[src/rtl/keypad_reader.sv]
// 4x4 matrix keypad scanner and debouncer. Builds a decimal entry of up to five digits
// and exposes the committed value and a valid flag on a memorio-style read port.
module keypad_reader #(
    parameter int SCAN_DIV = 100000,
    parameter int DEBOUNCE = 20
) (
    input  logic        clk,
    input  logic        rst,
    output logic [3:0]  row,
    input  logic [3:0]  col,
    input  logic        keycs,
    input  logic        keyread,
    input  logic        keyaddr,
    output logic [16:0] read_data,
    output logic [16:0] entry_value,
    output logic [3:0]  last_key
);
    // state      | meaning
    // S_SCAN     | walking the rows, waiting for any low column
    // S_DEBOUNCE | row held, counting stable samples of the latched column pattern
    // S_PRESSED  | key accepted; its action fires on the first clk, then wait for release
    // S_RELEASE  | counting stable all-high samples before the scan resumes
    typedef enum logic [1:0] {S_SCAN, S_DEBOUNCE, S_PRESSED, S_RELEASE} state_t;

    localparam int               DIV_W    = (SCAN_DIV > 1) ? $clog2(SCAN_DIV) : 1;
    localparam logic [DIV_W-1:0] DIV_LAST = DIV_W'(SCAN_DIV - 1);
    localparam int               DB_W     = $clog2(DEBOUNCE + 1);
    localparam logic [DB_W-1:0]  DB_LAST  = DB_W'(DEBOUNCE - 1);

    logic [3:0]       col_meta, col_sync;
    logic [DIV_W-1:0] div_cnt;
    logic             tick;
    state_t           state, state_nxt;
    logic [1:0]       row_idx, row_idx_nxt;
    logic [3:0]       pat, pat_nxt;
    logic [DB_W-1:0]  db_cnt, db_cnt_nxt;
    logic             act_pend, act_pend_nxt;
    logic [1:0]       col_idx;
    logic             is_digit, is_star, is_hash;
    logic [3:0]       digit;
    logic [16:0]      entry, value;
    logic [2:0]       count;
    logic             valid;
    logic             commit, rd_value;

    always_ff @(posedge clk or posedge rst) begin
        if (rst) begin
            col_meta <= 4'hF;
            col_sync <= 4'hF;
        end else begin
            col_meta <= col;
            col_sync <= col_meta;
        end
    end

    assign tick = (div_cnt == '0);

    always_ff @(posedge clk or posedge rst) begin
        if (rst)       div_cnt <= '0;
        else if (tick) div_cnt <= DIV_LAST;
        else           div_cnt <= div_cnt - DIV_W'(1);
    end

    always_ff @(posedge clk or posedge rst) begin
        if (rst) begin
            state    <= S_SCAN;
            row_idx  <= 2'd0;
            pat      <= 4'hF;
            db_cnt   <= '0;
            act_pend <= 1'b0;
        end else begin
            state    <= state_nxt;
            row_idx  <= row_idx_nxt;
            pat      <= pat_nxt;
            db_cnt   <= db_cnt_nxt;
            act_pend <= act_pend_nxt;
        end
    end

    always_comb begin
        state_nxt    = state;
        row_idx_nxt  = row_idx;
        pat_nxt      = pat;
        db_cnt_nxt   = db_cnt;
        act_pend_nxt = 1'b0;
        if (tick) begin
            case (state)
                S_SCAN: begin
                    if (col_sync != 4'hF) begin
                        pat_nxt    = col_sync;
                        db_cnt_nxt = DB_W'(1);
                        state_nxt  = S_DEBOUNCE;
                    end else begin
                        row_idx_nxt = row_idx + 2'd1;
                    end
                end
                S_DEBOUNCE: begin
                    if (col_sync == pat) begin
                        db_cnt_nxt = db_cnt + DB_W'(1);
                        if (db_cnt == DB_LAST) begin
                            state_nxt    = S_PRESSED;
                            act_pend_nxt = 1'b1;
                        end
                    end else begin
                        state_nxt = S_SCAN;
                    end
                end
                S_PRESSED: begin
                    if (col_sync == 4'hF) begin
                        db_cnt_nxt = DB_W'(1);
                        state_nxt  = S_RELEASE;
                    end
                end
                S_RELEASE: begin
                    if (col_sync == 4'hF) begin
                        db_cnt_nxt = db_cnt + DB_W'(1);
                        if (db_cnt == DB_LAST) begin
                            state_nxt   = S_SCAN;
                            row_idx_nxt = row_idx + 2'd1;
                        end
                    end else begin
                        state_nxt = S_PRESSED;
                    end
                end
                default: state_nxt = S_SCAN;
            endcase
        end
    end

    // Lowest low column wins when several keys of one row are down.
    always_comb begin
        casez (pat)
            4'b???0: col_idx = 2'd0;
            4'b??01: col_idx = 2'd1;
            4'b?011: col_idx = 2'd2;
            default: col_idx = 2'd3;
        endcase
    end

    always_comb begin
        is_digit = 1'b0;
        is_star  = 1'b0;
        is_hash  = 1'b0;
        digit    = 4'd0;
        if (col_idx != 2'd3) begin
            if (row_idx != 2'd3) begin
                is_digit = 1'b1;
                digit    = 4'(row_idx) * 4'd3 + 4'(col_idx) + 4'd1;
            end else begin
                is_digit = (col_idx == 2'd1);
                is_star  = (col_idx == 2'd0);
                is_hash  = (col_idx == 2'd2);
            end
        end
    end

    assign commit   = act_pend && is_hash;
    assign rd_value = keycs && keyread && !keyaddr;

    always_ff @(posedge clk or posedge rst) begin
        if (rst) begin
            entry    <= '0;
            count    <= '0;
            value    <= '0;
            valid    <= 1'b0;
            last_key <= 4'd0;
        end else begin
            if (act_pend) begin
                last_key <= {row_idx, col_idx};
                if (is_digit) begin
                    if (count < 3'd5) begin
                        entry <= entry * 17'd10 + 17'(digit);
                        count <= count + 3'd1;
                    end
                end else if (is_star || is_hash) begin
                    entry <= '0;
                    count <= '0;
                end
                if (is_hash) value <= entry;
            end
            // A commit on the same edge as a value read keeps valid set.
            if (commit)        valid <= 1'b1;
            else if (rd_value) valid <= 1'b0;
        end
    end

    always_comb begin
        read_data = '0;
        if (keycs && keyread) read_data = keyaddr ? {16'b0, valid} : value;
    end

    assign row         = ~(4'b0001 << row_idx);
    assign entry_value = entry;
endmodule

[config.mk]
export PLATFORM = asap7
export DESIGN_NAME = keypad_reader
export DESIGN_NICKNAME = d
export VERILOG_FILES = /design/src/rtl/keypad_reader.sv
export SDC_FILE = /design/constraint.sdc
export NUM_CORES = 1
export LEC_CHECK = 0
export BUFFER_PORTS_ARGS = -buffer_cell BUFx2_ASAP7_75t_R
export CAP_MARGIN = 20
export CORE_UTILIZATION = 50
export CORNER = TC
export DETAILED_ROUTE_END_ITERATION = 10
export MAX_ROUTING_LAYER = M5
export PLACE_DENSITY_LB_ADDON = 0.2
export SLEW_MARGIN = 20
export SYNTH_ARGS = -nofsm -noshare
export SYNTH_HDL_FRONTEND = slang
export SYNTH_SLANG_ARGS = --single-unit
[constraint.sdc]
# times in ps, capacitances in fF
create_clock -name clk -period 970 [get_ports clk]
set_clock_uncertainty 15 [all_clocks]
set_input_delay 194 -clock clk [delete_from_list [all_inputs] [get_ports clk]]
set_output_delay 194 -clock clk [all_outputs]
set_load 0.5 [all_outputs]
==> summary.txt, run 1 <==
Critical path
  • CP startpoint kind: input port
  • Arrival @ worst endpoint: 360 ps
  • R2r setup slk: 456 ps
  • Crit Path Category: in2out
  • WP data required: 761 ps
  • CP endpoint kind: output port
  • CP max FO: 17
  • Reg2Reg Depth: 10

STA
  • Max-slew headroom: 0.4500
  • Hold violation total from the final report: 0
  • Final setup viols: 0
  • Worst Tran Pin Value: 176.0 ps
  • Tmin final: 569.1 ps
  • WHS: 30.43 ps
  • Final Max Slew Viols: 0
  • Fmax: 1757 MHz
  • RSZ-0062 raised after global routing: no
  • Setup TNS: 0 ps
  • Final Cycle Share: 0.5867

Synthesis
  • Dominant cell type by area after synthesis: DFFASRHQNx1
  • Post-Syn Area: 78.62 um^2
  • Ys flop type: DFFASRHQNx1
  • Top-area cell type share of the netlist area: 0.3906
  • Xor/xnor share of the synthesized area: 0.1332
  • Cell variety after synth: 48
  • YS warnings: 1
  • Largest family of logic cells by synthesized area: simple AND/OR/NAND/NOR gates
  • Post-synthesis compound-gate area fraction: 0.1732
  • Sequential fraction of the synthesis area: 0.3906
  • Area contributors post-synth: DFFASRHQNx1 (39%), XNOR2x2 (8.2%), OA21x2 (5.7%)
  • Avg Cell Area, Syn: 0.1435 um^2
  • Cells after Synth: 548
  • Synth Register Bits: 81
  • Adder-cell share of the synthesized area: 0.01855
  • Post-synthesis simple-gate area fraction: 0.2162
  • FFs w/ async S/R, synth: 1.000

Global route
  • Vias in the first global route: 4,703
  • All-Layer GR Usage: 0.1042
  • Largest net degree at the start of global routing: 52
  • First-pass GRT wire length: 2234 um
  • Grt total ovfl: 0

Min path
  • Worst hold path class: reg2reg
  • Hold path cells: 1

Floorplan
  • Core area: 154.9 um^2
  • Die H: 14.54 um
  • Die width: 14.54 um
  • Die area: 211.4 um^2
  • Row count: 46
  • Starting Density: 0.5074
  • Ports: 51

Power
  • Gate power share: 0.047
  • Tot Pwr: 0.1306 mW
  • Pint: 0.08681 mW
  • Lkg Pwr: 75.59 nW
  • Reg power frac: 0.463
  • Sw power: 0.04372 mW
  • Max IR drop VDD: 739.8 uV
  • Clock power share: 0.490
  • Switching Share: 0.3348
  • Power per Cell Area: 1489 nW/um^2

Detailed routing
  • M2 WL: 543 um
  • Post-route DRC: 0
  • Routed WL: 1355 um
  • M3 Wirelength: 684 um
  • ANT nets after route: 0
  • Vias per cell: 6.750
  • Via Count: 5,096
  • TritonRoute pass-1 iters: 4
  • M4 routed WL: 93 um
  • Initial drt markers: 176
  • Wire per inst: 1.795 um

Cells and area
  • Filler cells: 810
  • # diodes: 0
  • Post-route cell area: 87.74 um^2
  • Share of cells above drive strength 1: 0.3741
  • Final nets: 669
  • Area grow syn2layout: 11.61%

Clock network
  • Hold Buf Count CTS: 0
  • Sink Count: 81
  • Root Driver: BUFx4
  • Htree depth: 3
  • Clk slew on worst S/H paths: 28 ps
  • Cts repair resizes: 0
  • CTS Buf Count: 9
  • Clk buf depth: 2
  • CTS tree: built
  • Skew-Pair Late Insertion Delay: 65 ps
  • Post-CTS setup buffers: 0

Flow run
  • Max capacitance violation total: 0

Placement
  • Buffers on Ports: 50
  • GP Congestion: 0.5958
  • DP Area: 85.77 um^2
  • Detail Placement HPWL: 994.1 um

Outcome
  • Status: finished clean
-- area by class of cell --
type                            instances  area, um^2  share of cell area
Inverter                               52       2.479             0.02825
Clock inverter                          5      0.7727            0.008807
Timing Repair Buffer                   52       3.820             0.04354
Multi-Input combinational cell        381       42.54              0.4849
Tap cell                               92       2.683             0.03057
Clock buffer                           11       1.196             0.01363
Tie cell                               81       3.543             0.04038
Sequential cell                        81       30.71              0.3500
-- sequential cells by signal (all words and copies together), names as in the netlist --
register / flops
act_pend: 1
col_meta: 4
col_sync: 4
count: 3
db_cnt: 5
div_cnt: 17
entry_value: 17
last_key: 4
pat: 4
row_idx: 2
state: 2
valid: 1
value: 17
-- synth_stat cells (3+ instances only) --
| library cell | instances |
|---|---|
| AOI21x1 | 6 |
| OAI22x1 | 4 |
| INVx2 | 8 |
| BUFx6f | 4 |
| AO21x1 | 27 |
| MAJx2 | 8 |
| BUFx2 | 22 |
| OA21x2 | 44 |
| BUFx3 | 5 |
| OAI21x1 | 11 |
| AO22x1 | 7 |
| XNOR2x2 | 40 |
| OR2x2 | 13 |
| AND3x1 | 19 |
| XNOR2x1 | 3 |
| XOR2x2 | 22 |
| OR5x1 | 5 |
| DFFASRHQNx1 | 81 |
| OA211x2 | 8 |
| NOR2x1 | 40 |
| AND2x2 | 20 |
| OR4x1 | 5 |
| INVx1 | 42 |
| NAND2x1 | 44 |
| AO32x1 | 4 |
| OR3x1 | 25 |
-- through the flow --
| stage | utilization | worst slack, ps | instances |
|---|---|---|---|
| 6_report | 0.5663 | 400.9 | 755 |
| 3_5_place_dp | 0.5536 | 398.1 | 739 |
| 3_3_place_gp | 0.5536 | 403.3 | 739 |
| 5_1_grt | 0.5663 | 389.7 | 755 |
| 4_1_cts | 0.5663 | 398.1 | 755 |
| 2_1_floorplan | - | 432.6 | 628 |
-- critical path, cell delays in order --
cell and delay [ps]:
BUFx2 17, INVx1 8, OR3x1 84, NOR2x1 27
BUFx2 26
-- kinds of logic after synthesis --
family / count (synthesis)
other: 1
flip-flops: 81
adder cells (fa/ha/maj): 10
buffers and inverters: 85
AO/OA/AOI/OAI: 123
AND/OR/NAND/NOR: 183
XOR/XNOR: 65
-- power groups by stage --
stage	logic (mW)	clock network [mW]	registers, mW
global route	0.00675	0.0682	0.0604
global placement	0.00608	0	0.0625
detailed placement	0.00613	0	0.0625
CTS	0.00614	0.0649	0.0605
finish	0.00620	0.0640	0.0605
floorplan	0.00504	0	0.0626
-- cells in the final DEF, fill, tap and decap left out, types with 2 or more instances in the layout --
cell type / instances
AND2x2: 20
AND2x4: 2
AND3x1: 19
AND4x1: 2
AND5x2: 2
AO21x1: 27
AO221x1: 2
AO22x1: 7
AO22x2: 2
AO32x1: 4
AOI21x1: 6
AOI22x1: 2
BUFx2: 51
BUFx3: 2
BUFx4: 9
DFFASRHQNx1: 81
FAx1: 2
INVx1: 41
INVx2: 9
INVx6: 3
MAJx2: 8
NAND2x1: 44
NOR2x1: 40
OA211x2: 8
OA21x2: 44
OA22x2: 2
OAI21x1: 11
OAI22x1: 4
OR2x2: 13
OR3x1: 25
OR4x1: 5
OR5x1: 5
TIEHIx1: 81
XNOR2x1: 3
XNOR2x2: 40
XOR2x2: 22
-- path summary, 6_finish.rpt --
path                                start               to
setup / recovery                  keyread    read_data[11]
hold / removal                col_meta[3]      col_sync[3]
setup reg to reg           entry_value[5]  entry_value[16]
hold reg to reg               col_meta[3]      col_sync[3]
max in group asynchronous             rst        value[15]
min in group asynchronous             rst            valid
-- layer usage --
| layer | vias to the layer above | global-route usage | share of wire |
|---|---|---|---|
| M1 | 1952 | - | - |
| M7 | - | - | 0 |
| M5 | 0 | 0.02369 | 0.025 |
| M3 | 217 | 0.1616 | 0.50 |
| M6 | 0 | - | 0 |
| M4 | 35 | 0.01577 | 0.069 |
| M2 | 2892 | 0.1892 | 0.40 |
Power figures use the tool's default switching activity.
==> run 2, diff against run 1 <==
==> constraint.sdc (replaced) <==
# times in ps, capacitances in fF
create_clock -name clk -period 530 [get_ports clk]
set_clock_uncertainty 15 [all_clocks]
set_input_delay 106 -clock clk [delete_from_list [all_inputs] [get_ports clk]]
set_output_delay 106 -clock clk [all_outputs]
set_load 0.5 [all_outputs]
==> run 2 against run 1 <==
Compared with the run above:
- total power is 86% higher
- largest cell class unchanged
- highest routed layer unchanged
- worst hold slack worse by 9.7 ps
- combinational power is 85% higher
==> summary.txt, run 2 (synthesized netlist as in run 1, its figures left out) <==
Critical path
  • Reg2Reg Depth: 12 (+2)
  • CP max FO: 5 (-12)
  • WP depth: 12 (+7)
  • Crit Path Category: reg2reg
  • R2r setup slk: 58 ps (-399 ps)
  • CP endpoint kind: flop
  • Crit path cell chain: NOR2x1 -> FAx1 -> OA21x2 -> OR3x1 -> AND2x2 -> AO21x1 -> AND2x2 -> XNOR2x1 -> OR5x1 -> OR4x1 -> XNOR2x1 -> OAI22x1
  • Critical path endpoint: entry_value[15]
  • Largest delay share family, worst path: simple AND/OR/NAND/NOR gates
  • Critical path buffers and inverters: 0 (-3)
  • Arrival @ worst endpoint: 503 ps (+143 ps)
  • Critical R2R Capture: entry_value[15]
  • R2R Path Start: entry_value[0]
  • Crit-path max cell delay: 86 ps (+2 ps)
  • CP startpoint kind: flop
  • CP startpoint: entry_value[0]
  • CP max stage cell: DFFASRHQNx1
  • WP data required: 560 ps (-201 ps)

Detailed routing
  • ANT nets after route: 0 (unchanged)
  • DR top layer: M5
  • M3 Wirelength: 698 um (+2.0%)
  • M2 WL: 531 um (-2.2%)
  • Wire per inst: 1.798 um (+0.19%)
  • Routed WL: 1372 um (+1.3%)
  • Vias per cell: 6.727 (-0.33%)
  • TritonRoute pass-1 iters: 3 (-1)
  • Post-route DRC: 0 (unchanged)
  • Initial drt markers: 113 (-36%)
  • M4 routed WL: 111 um (+19%)
  • Via Count: 5,133 (+0.73%)

Clock network
  • Htree depth: 3 (unchanged)
  • Cts repair resizes: 0 (unchanged)
  • Root Driver: BUFx4
  • Post-CTS setup buffers: 0 (unchanged)
  • Clk slew on worst S/H paths: 29 ps (about the same)
  • Sink Count: 81 (unchanged)
  • Hold Buf Count CTS: 0 (unchanged)
  • Skew-Pair Late Insertion Delay: 66 ps (about the same)
  • CTS tree: built
  • CTS Buf Count: 9 (unchanged)
  • Clk buf depth: 2 (unchanged)

STA
  • Fmax: 2117 MHz
  • Final Max Slew Viols: 0 (unchanged)
  • Final worst slack: 57.59 ps (-343.3 ps)
  • Setup TNS: 0 ps (unchanged)
  • Final Cycle Share: 0.8913
  • Worst Tran Pin Value: 176.5 ps (+0.4644 ps)
  • Max-slew headroom: 0.4485 (-0.001451)
  • Hold violation total from the final report: 0 (unchanged)
  • Tmin final: 472.4 ps
  • Final setup viols: 0 (unchanged)
  • RSZ-0062 raised after global routing: no

Power
  • Pint: 0.1591 mW (+83%)
  • Max IR drop VDD: 1195 uV (+62%)
  • Tot Pwr: 0.2428 mW (+86%)
  • Lkg Pwr: 77.48 nW (+2.5%)
  • Sw power: 0.08356 mW (+91%)
  • Power per Cell Area: 2734 nW/um^2 (+84%)
  • Switching Share: 0.3442 (+0.009428)
  • Clock power share: 0.497 (+0.007)
  • Reg power frac: 0.455 (-0.008)
  • Gate power share: 0.047 (about the same)

Outcome
  • Status: finished clean

Floorplan
  • Die area: 211.4 um^2 (unchanged)
  • Ports: 51 (unchanged)
  • Core area: 154.9 um^2 (unchanged)
  • Starting Density: 0.5074 (unchanged)
  • Die H: 14.54 um (unchanged)
  • Die width: 14.54 um (unchanged)
  • Row count: 46 (unchanged)

Placement
  • GP Congestion: 0.5953 (about the same)
  • Dpl ws: 60.82 ps (-337.3 ps)
  • Buffers on Ports: 50 (unchanged)
  • Detail Placement HPWL: 1023 um (+2.9%)

Cells and area
  • Final nets: 677 (+1.2%)
  • Most frequent cells in the layout: DFFASRHQNx1 (81), TIEHIx1 (81), BUFx2 (50)
  • Area grow syn2layout: 12.95%
  • # diodes: 0 (unchanged)
  • Share of cells above drive strength 1: 0.3815 (+0.007463)

Global route
  • First-pass GRT wire length: 2291 um (+2.6%)
  • Largest net degree at the start of global routing: 55 (+5.8%)
  • Vias in the first global route: 4,782 (+1.7%)
  • Grt total ovfl: 0 (unchanged)
  • All-Layer GR Usage: 0.1069 (+0.002718)

Flow run
  • Max capacitance violation total: 0 (unchanged)

Min path
  • Worst hold path class: in2reg
-- run 2: changes by cell type in the layout (fill, tap and decap cells not counted) --
cell / change
BUFx3: +7
BUFx6f: +1
CKINVDCx6p67: +2
CKINVDCx5p33: -1
INVx5: +1
INVx6: -1
BUFx2: -1
-- run 2: worst min-delay path by stage --
stage / start / to / slack (ps) / cells after the start
finish: col[1] / col_meta[1] / 21 / 1
global route: col[1] / col_meta[1] / 14 / 1
CTS: col[1] / col_meta[1] / 18 / 1
detailed placement: col_meta[3] / col_sync[3] / 32 / 1
global placement: col_meta[1] / col_sync[1] / 32 / 1
floorplan: col_meta[0] / col_sync[0] / 32 / 1
-- run 2: metal layers --
layer,GRT usage,vias up
M1,-,1967
M2,0.1891,2886
M3,0.1687,244
M4,0.02254,36
M5,0.01938,0
M6,-,0
M7,-,-
-- run 2: metrics by stage --
step / utilization / cell area [um^2] / cells / hold slack (ps)
after floorplan: - / 82.11 / 628 / 31.63
after global placement: 0.5585 / 86.53 / 747 / 31.64
after detailed placement: 0.5585 / 86.53 / 747 / 32.38
after CTS: 0.5731 / 88.79 / 763 / 18.34
after global routing: 0.5731 / 88.79 / 763 / 14.36
final: 0.5731 / 88.79 / 763 / 20.77
-- run 2: power by group through the flow --
stage	Clock [mW]	Sequential [mW]	Combinational, mW
after floorplan	0	0.115	0.00918
after detailed placement	0	0.114	0.0113
after global placement	0	0.114	0.0113
after CTS	0.123	0.111	0.0114
after global routing	0.130	0.111	0.0124
final	0.121	0.111	0.0115
-- run 2: final cells by class --
type	instances	area (um^2)
multi-input combinational	381	42.54
tap	92	2.683
clock buffer	10	1.123
timing repair buffer	60	4.578
sequential	81	30.71
inverter	52	2.479
fill	827	66.13
tie	81	3.543
clock inverter	6	1.137
